===== src/rtl/gfx_perspective_divide.sv =====
// gfx_perspective_divide: projects a transformed point to screen space by
// computing x/z and y/z in signed fixed point with a bit-serial restoring
// divider. Both quotients share the divisor |z| and run in lockstep, so the
// latency is fixed. Results saturate on overflow and on division by zero.
//
// Handshake: start_i is sampled only while IDLE (busy_o low). A request made
// while busy_o is high is dropped, not queued. ack_o pulses for one cycle when
// the results are registered, and x_o/y_o/point_id_o/sat_o hold until the
// next ack. z_o is latched when the request is accepted.
module gfx_perspective_divide #(
    parameter int POINT_WIDTH    = 16,
    parameter int SUBPIXEL_WIDTH = 16
) (
    input  logic                                  clk_i,
    input  logic                                  rst_ni,
    input  logic [POINT_WIDTH+SUBPIXEL_WIDTH-1:0] x_i,
    input  logic [POINT_WIDTH+SUBPIXEL_WIDTH-1:0] y_i,
    input  logic [POINT_WIDTH+SUBPIXEL_WIDTH-1:0] z_i,
    input  logic [1:0]                            point_id_i,
    input  logic                                  start_i,
    output logic                                  busy_o,
    output logic [POINT_WIDTH+SUBPIXEL_WIDTH-1:0] x_o,
    output logic [POINT_WIDTH+SUBPIXEL_WIDTH-1:0] y_o,
    output logic [POINT_WIDTH-1:0]                z_o,
    output logic [1:0]                            point_id_o,
    output logic                                  sat_o,
    output logic                                  ack_o,
    output logic [1:0]                            dbg_state_o
);

    localparam int W  = POINT_WIDTH + SUBPIXEL_WIDTH;
    localparam int N  = W + SUBPIXEL_WIDTH;
    localparam int CW = $clog2(N);

    // Quotient limits, expressed in the N-bit quotient domain
    localparam logic [N-1:0] POS_LIM = {{(N-W+1){1'b0}}, {(W-1){1'b1}}};
    localparam logic [N-1:0] NEG_LIM = {{(N-W){1'b0}}, 1'b1, {(W-1){1'b0}}};
    // Saturated output codes
    localparam logic [W-1:0] MAX_POS = {1'b0, {(W-1){1'b1}}};
    localparam logic [W-1:0] MIN_NEG = {1'b1, {(W-1){1'b0}}};

    typedef enum logic [1:0] {
        S_IDLE = 2'd0,
        S_DIV  = 2'd1,
        S_DONE = 2'd2
    } state_e;

    state_e state_q, state_d;

    logic                sign_x_q, sign_x_d;
    logic                sign_y_q, sign_y_d;
    logic                sign_z_q, sign_z_d;
    logic [W:0]          mag_x_q, mag_x_d;
    logic [W:0]          mag_y_q, mag_y_d;
    logic [W:0]          mag_z_q, mag_z_d;
    logic                zdiv_q, zdiv_d;
    logic [CW-1:0]       count_q, count_d;
    logic [W:0]          rem_x_q, rem_x_d;
    logic [W:0]          rem_y_q, rem_y_d;
    logic [N-1:0]        quo_x_q, quo_x_d;
    logic [N-1:0]        quo_y_q, quo_y_d;
    logic [1:0]          id_q, id_d;
    logic [W-1:0]        x_out_q, x_out_d;
    logic [W-1:0]        y_out_q, y_out_d;
    logic [POINT_WIDTH-1:0] z_out_q, z_out_d;
    logic [1:0]          id_out_q, id_out_d;
    logic                sat_q, sat_d;
    logic                ack_q, ack_d;

    // Magnitude in W+1 bits so that |-2^(W-1)| is representable
    function automatic logic [W:0] magnitude(input logic [W-1:0] v);
        logic [W:0] ext;
        ext = {v[W-1], v};
        return v[W-1] ? (~ext + 1'b1) : ext;
    endfunction

    // One restoring step: returns {quotient_bit, new_remainder}
    function automatic logic [W+1:0] div_step(input logic [W:0] rem,
                                              input logic       nbit,
                                              input logic [W:0] d);
        logic [W+1:0] sh;
        logic [W:0]   diff;
        sh   = {rem, nbit};
        diff = sh[W:0] - d;
        if (sh >= {1'b0, d}) begin
            return {1'b1, diff};
        end
        return {1'b0, sh[W:0]};
    endfunction

    // Apply the result sign and saturate: returns {sat, value}
    function automatic logic [W:0] sat_result(input logic [N-1:0] q,
                                              input logic         neg);
        logic [W-1:0] low;
        low = q[W-1:0];
        if (!neg) begin
            if (q > POS_LIM) begin
                return {1'b1, MAX_POS};
            end
            return {1'b0, low};
        end
        if (q > NEG_LIM) begin
            return {1'b1, MIN_NEG};
        end
        return {1'b0, ~low + 1'b1};
    endfunction

    logic [CW-1:0] bit_idx;
    logic          nbit_x, nbit_y;
    logic [W+1:0]  step_x, step_y;
    logic [W:0]    res_x, res_y;

    // State register
    always_ff @(posedge clk_i or negedge rst_ni) begin
        if (!rst_ni) begin
            state_q <= S_IDLE;
        end else begin
            state_q <= state_d;
        end
    end

    // Datapath and output registers
    always_ff @(posedge clk_i or negedge rst_ni) begin
        if (!rst_ni) begin
            sign_x_q <= 1'b0;
            sign_y_q <= 1'b0;
            sign_z_q <= 1'b0;
            mag_x_q  <= '0;
            mag_y_q  <= '0;
            mag_z_q  <= '0;
            zdiv_q   <= 1'b0;
            count_q  <= '0;
            rem_x_q  <= '0;
            rem_y_q  <= '0;
            quo_x_q  <= '0;
            quo_y_q  <= '0;
            id_q     <= '0;
            x_out_q  <= '0;
            y_out_q  <= '0;
            z_out_q  <= '0;
            id_out_q <= '0;
            sat_q    <= 1'b0;
            ack_q    <= 1'b0;
        end else begin
            sign_x_q <= sign_x_d;
            sign_y_q <= sign_y_d;
            sign_z_q <= sign_z_d;
            mag_x_q  <= mag_x_d;
            mag_y_q  <= mag_y_d;
            mag_z_q  <= mag_z_d;
            zdiv_q   <= zdiv_d;
            count_q  <= count_d;
            rem_x_q  <= rem_x_d;
            rem_y_q  <= rem_y_d;
            quo_x_q  <= quo_x_d;
            quo_y_q  <= quo_y_d;
            id_q     <= id_d;
            x_out_q  <= x_out_d;
            y_out_q  <= y_out_d;
            z_out_q  <= z_out_d;
            id_out_q <= id_out_d;
            sat_q    <= sat_d;
            ack_q    <= ack_d;
        end
    end

    // Next-state, divider step and result formatting
    always_comb begin
        state_d  = state_q;
        sign_x_d = sign_x_q;
        sign_y_d = sign_y_q;
        sign_z_d = sign_z_q;
        mag_x_d  = mag_x_q;
        mag_y_d  = mag_y_q;
        mag_z_d  = mag_z_q;
        zdiv_d   = zdiv_q;
        count_d  = count_q;
        rem_x_d  = rem_x_q;
        rem_y_d  = rem_y_q;
        quo_x_d  = quo_x_q;
        quo_y_d  = quo_y_q;
        id_d     = id_q;
        x_out_d  = x_out_q;
        y_out_d  = y_out_q;
        z_out_d  = z_out_q;
        id_out_d = id_out_q;
        sat_d    = sat_q;
        ack_d    = 1'b0;
        bit_idx  = '0;
        nbit_x   = 1'b0;
        nbit_y   = 1'b0;
        step_x   = '0;
        step_y   = '0;
        res_x    = '0;
        res_y    = '0;

        // Numerator is |v| << SUBPIXEL_WIDTH; low bits are always zero
        if (count_q >= CW'(SUBPIXEL_WIDTH)) begin
            bit_idx = count_q - CW'(SUBPIXEL_WIDTH);
            nbit_x  = mag_x_q[bit_idx];
            nbit_y  = mag_y_q[bit_idx];
        end

        case (state_q)
            S_IDLE: begin
                if (start_i) begin
                    sign_x_d = x_i[W-1];
                    sign_y_d = y_i[W-1];
                    sign_z_d = z_i[W-1];
                    mag_x_d  = magnitude(x_i);
                    mag_y_d  = magnitude(y_i);
                    mag_z_d  = magnitude(z_i);
                    zdiv_d   = (z_i == '0);
                    z_out_d  = z_i[W-1:SUBPIXEL_WIDTH];
                    id_d     = point_id_i;
                    rem_x_d  = '0;
                    rem_y_d  = '0;
                    quo_x_d  = '0;
                    quo_y_d  = '0;
                    count_d  = CW'(N-1);
                    state_d  = (z_i == '0) ? S_DONE : S_DIV;
                end
            end
            S_DIV: begin
                step_x  = div_step(rem_x_q, nbit_x, mag_z_q);
                step_y  = div_step(rem_y_q, nbit_y, mag_z_q);
                rem_x_d = step_x[W:0];
                rem_y_d = step_y[W:0];
                quo_x_d = {quo_x_q[N-2:0], step_x[W+1]};
                quo_y_d = {quo_y_q[N-2:0], step_y[W+1]};
                if (count_q == '0) begin
                    state_d = S_DONE;
                end else begin
                    count_d = count_q - 1'b1;
                end
            end
            S_DONE: begin
                if (zdiv_q) begin
                    // Divide by zero: sign of the numerator picks the rail
                    if (mag_x_q == '0) begin
                        res_x = {1'b1, {W{1'b0}}};
                    end else begin
                        res_x = {1'b1, sign_x_q ? MIN_NEG : MAX_POS};
                    end
                    if (mag_y_q == '0) begin
                        res_y = {1'b1, {W{1'b0}}};
                    end else begin
                        res_y = {1'b1, sign_y_q ? MIN_NEG : MAX_POS};
                    end
                end else begin
                    res_x = sat_result(quo_x_q, sign_x_q ^ sign_z_q);
                    res_y = sat_result(quo_y_q, sign_y_q ^ sign_z_q);
                end
                x_out_d  = res_x[W-1:0];
                y_out_d  = res_y[W-1:0];
                sat_d    = res_x[W] | res_y[W] | zdiv_q;
                id_out_d = id_q;
                ack_d    = 1'b1;
                state_d  = S_IDLE;
            end
            default: begin
                state_d = S_IDLE;
            end
        endcase
    end

    assign busy_o      = (state_q != S_IDLE);
    assign x_o         = x_out_q;
    assign y_o         = y_out_q;
    assign z_o         = z_out_q;
    assign point_id_o  = id_out_q;
    assign sat_o       = sat_q;
    assign ack_o       = ack_q;
    assign dbg_state_o = state_q;

endmodule


===== config.mk =====
export PLATFORM = asap7
export DESIGN_NAME = gfx_perspective_divide
export DESIGN_NICKNAME = d
export VERILOG_FILES = /design/src/rtl/gfx_perspective_divide.sv
export SDC_FILE = /design/constraint.sdc
export NUM_CORES = 1
export LEC_CHECK = 0
export BUFFER_PORTS_ARGS = -buffer_cell BUFx3_ASAP7_75t_R
export CAP_MARGIN = 20
export CORE_MARGIN = 1
export CORE_UTILIZATION = 50
export CORNER = BC
export CTS_CLUSTER_SIZE = 30
export DETAILED_ROUTE_END_ITERATION = 10
export PLACE_DENSITY = 0.7
export SLEW_MARGIN = 20
export SYNTH_ARGS = -nofsm -noshare
export SYNTH_HDL_FRONTEND = slang
export SYNTH_SLANG_ARGS = --single-unit

===== constraint.sdc =====
# times in ps, capacitances in fF
create_clock -name clk_i -period 724 [get_ports clk_i]
set_clock_uncertainty 15 [all_clocks]
set_input_delay 36.2 -clock clk_i [delete_from_list [all_inputs] [get_ports clk_i]]
set_output_delay 36.2 -clock clk_i [all_outputs]
set_load 5 [all_outputs]

==> flow_metrics.tcl <==
set metrics [dict create \
    hpwl_microns 5709 \
    ir_drop_mv 8.007 \
    fin_nets 3420 \
    finalSetupViolations 0 \
    worstSetupPathType "reg -> reg" \
    grt_pass1_vias 25650 \
    p_comb_frac 0.682 \
    insertion_delay_ps 75 \
    worst_slew_pin_slew_ps 329.3 \
    maxSlewViolCount 32 \
    p_sw_mw 3.106 \
    ys.flop_type "DFFASRHQNx1" \
    yosys_warnings 1 \
    synth_comb_area_leader "compound AO/OA/AOI/OAI gates" \
    syn_inst 2654 \
    grt_overflow 0 \
    postSynthAreaPerCell_sq_um 0.1387 \
    synth_compound_area_frac 0.2698 \
    clkTransAtPathRegs_ps 15 \
    holdCritPathClass "in -> async" \
    dieArea_sq_um 849.0 \
    finalWeightedCongestion 0.6003 \
    p_leak_nw 229.4 \
    max_cap_violations 0 \
    rsz0062_at_grt "false" \
    fp.dieH_microns 29.14 \
    n_antenna_cell 0 \
    critPathMaxFanout 39 \
    endpoint_kind "flop" \
    yosys.area_share.simple 0.1981 \
    fmax_mhz 1625 \
    critPathLaunchType "flop" \
    reg2reg_from "count_q[0]$_DFFE_PN0P_" \
    wl_per_cell_microns 2.344 \
    synth_top_area_cell "DFFASRHQNx1" \
    core_sq_um 731.9 \
    postRouteAntennaNets 0 \
    io_buffers 187 \
    slew_headroom -0.02918 \
    ctsHtreeMaxLevel 1 \
    p_int_mw 3.871 \
    cellPowerDensity_nw_per_um2 16460 \
    switching_share 0.4452 \
    drt-vias-per-instance 7.847 \
    grt_pass1_wl_microns 13230 \
    grt_max_degree 114 \
    io_pins 188 \
    routed-wl-m4_microns 847 \
    vias 28110 \
    syn-cell-area_sq_um 368.2 \
    yosysTopAreaCellShare 0.3655 \
    violations "slew limit" \
    yosys-top-cells-area "DFFASRHQNx1 37%, XNOR2x2 6.1%, AO21x1 5.5%" \
    synth-xor-area-share 0.08323 \
    seqPwrFrac 0.236 \
    synth_seq_cells 355 \
    drive_above_1_share 0.3618 \
    gr-usage-all-layers 0.1153 \
    clock-sinks 355 \
    ys_types 44 \
    wl_microns 8396 \
    ys_async_sr_fraction 1.000 \
    drt_drc_violations_left 0 \
    r2r_end "rem_y_q[21]$_DFFE_PN0P_" \
    arrival_ps 668 \
    finalHoldViolations 0 \
    reg2regPathDepth 18 \
    critical_path_required_ps 776 \
    cts_buffer_depth 3 \
    post-route-period-util 0.8498 \
    clock-root-buffer "BUFx8" \
    drt-pass1-iter-count 7 \
    start_util 0.5031 \
    holdBufCountCts 289 \
    std_cell_rows 100 \
    layout_common_cells "355 x DFFASRHQNx1, 355 x TIEHIx1, 297 x BUFx2, 242 x INVx1, 231 x AO21x1" \
    tns_ps 0 \
    area_growth_pct 15.13 \
    wl_m3_microns 4402 \
    status "finished, violations left" \
    drt_iter0_drc 816 \
    die_w_microns 29.14 \
    cts-buffers-inserted 20 \
    cts_setup_buffers 0 \
    synthAdderAreaFrac 0.01251 \
    stdcell_area_sq_um 424.0 \
    cts_tree "done" \
    m2_length_microns 2953 \
    r2r_setup_slack_ps 109 \
    seq_area_frac_synth 0.3655 \
    placed_area_sq_um 393.7 \
    period_needed_ps 615.2 \
    clockPowerShare 0.082 \
]
==> final cells by class <==
type | instances | area (sq um)
tie cells | 355 | 15.53
multi-input cells | 1844 | 207.7
well taps | 251 | 7.319
flip-flops and latches | 355 | 134.6
clock inverters | 10 | 1.166
clock buffers | 26 | 7.261
fillers | 3676 | 308.0
repair buffers | 499 | 39.79
inverters | 242 | 10.59
==> worst max-delay path, stage by stage, from the launching register on <==
cell and delay (ps):
DFFASRHQNx1 43, INVx1 68, AO21x1 23, AO221x1 23
OAI22x1 15, OR3x1 28, FAx1 24, INVx1 12
MAJx2 23, AO211x2 19, AND3x1 17, AO21x1 25
OA211x2 25, OR3x1 29, AO21x2 64, BUFx3 49
AND4x1 24, OA21x2 17, OR3x1 18
==> power groups by stage <==
stage          combinational, mW  sequential [mW]  clock (mW)
2_1_floorplan               4.36             1.44           0
3_3_place_gp                4.61             1.65           0
3_5_place_dp                4.66             1.66           0
4_1_cts                     4.73             1.64       0.579
5_1_grt                     4.94             1.67       0.601
6_report                    4.76             1.65       0.574
==> metal layers <==
| layer | part of all wire | vias up | GRT usage |
|---|---|---|---|
| M6 | 0.00036 | 0 | 0 |
| M2 | 0.35 | 15820 | 0.2681 |
| M3 | 0.52 | 1746 | 0.2511 |
| M7 | 0 | - | 0 |
| M5 | 0.022 | 2 | 0.01824 |
| M4 | 0.10 | 180 | 0.02169 |
| M1 | - | 10360 | - |
==> state kept, by name (all words and copies together) (netlist names) <==
signal	flops
mag_y_q	32
mag_x_q	32
sat_o	1
ack_o	1
mag_z_q	32
z_o	15
point_id_o	2
quo_x_q	48
zdiv_q	1
sign_y_q	1
sign_x_q	1
y_o	32
rem_x_q	33
rem_y_q	33
sign_z_q	1
quo_y_q	48
dbg_state_o	2
x_o	32
id_q	2
count_q	6
==> Yosys cell counts, types with 41 or more instances <==
master / n
AND4x1: 56
NOR2x1: 46
AOI21x1: 50
AOI22x1: 53
OR3x1: 83
AO21x1: 233
OR2x2: 41
AND3x1: 110
AO221x1: 58
OA21x2: 174
AND2x2: 174
DFFASRHQNx1: 355
AO32x1: 65
OAI22x1: 107
BUFx2: 210
XOR2x2: 50
XNOR2x2: 140
NAND2x1: 152
INVx1: 242
==> through the flow <==
| stage | setup slack, ps | std cells | hold slack [ps] | total power [mW] | util |
|---|---|---|---|---|---|
| 3_3_place_gp | 151.8 | 3248 | 23.27 | 6.262 | 0.5379 |
| 6_report | 108.8 | 3582 | 1.982 | 6.977 | 0.5792 |
| 3_5_place_dp | 140.7 | 3248 | 23.39 | 6.316 | 0.5379 |
| 4_1_cts | 132.2 | 3573 | 0.03246 | 6.953 | 0.5783 |
| 5_1_grt | 110.4 | 3582 | 0.2117 | 7.213 | 0.5792 |
| 2_1_floorplan | 243.0 | 3008 | 4.297 | 5.802 | - |
==> worst max-delay path by stage <==
stage,start,end,slack (ps),depth (start not counted)
floorplan,count_q[0]$_DFFE_PN0P_,rem_y_q[5]$_DFFE_PN0P_,243,20
global placement,count_q[0]$_DFFE_PN0P_,rem_y_q[21]$_DFFE_PN0P_,152,18
detailed placement,count_q[0]$_DFFE_PN0P_,rem_y_q[21]$_DFFE_PN0P_,141,18
CTS,count_q[0]$_DFFE_PN0P_,rem_y_q[21]$_DFFE_PN0P_,132,18
global route,count_q[0]$_DFFE_PN0P_,rem_y_q[21]$_DFFE_PN0P_,110,18
finish,count_q[0]$_DFFE_PN0P_,rem_y_q[21]$_DFFE_PN0P_,109,18
==> cell families after synthesis <==
logic type | count (synthesis)
XOR/XNOR | 191
AO/OA/AOI/OAI | 850
adder cells (fa/ha/maj) | 34
other | 1
AND/OR/NAND/NOR | 769
flip-flops | 355
buffers and inverters | 454
Note: power is estimated with default switching activity, not from simulation.
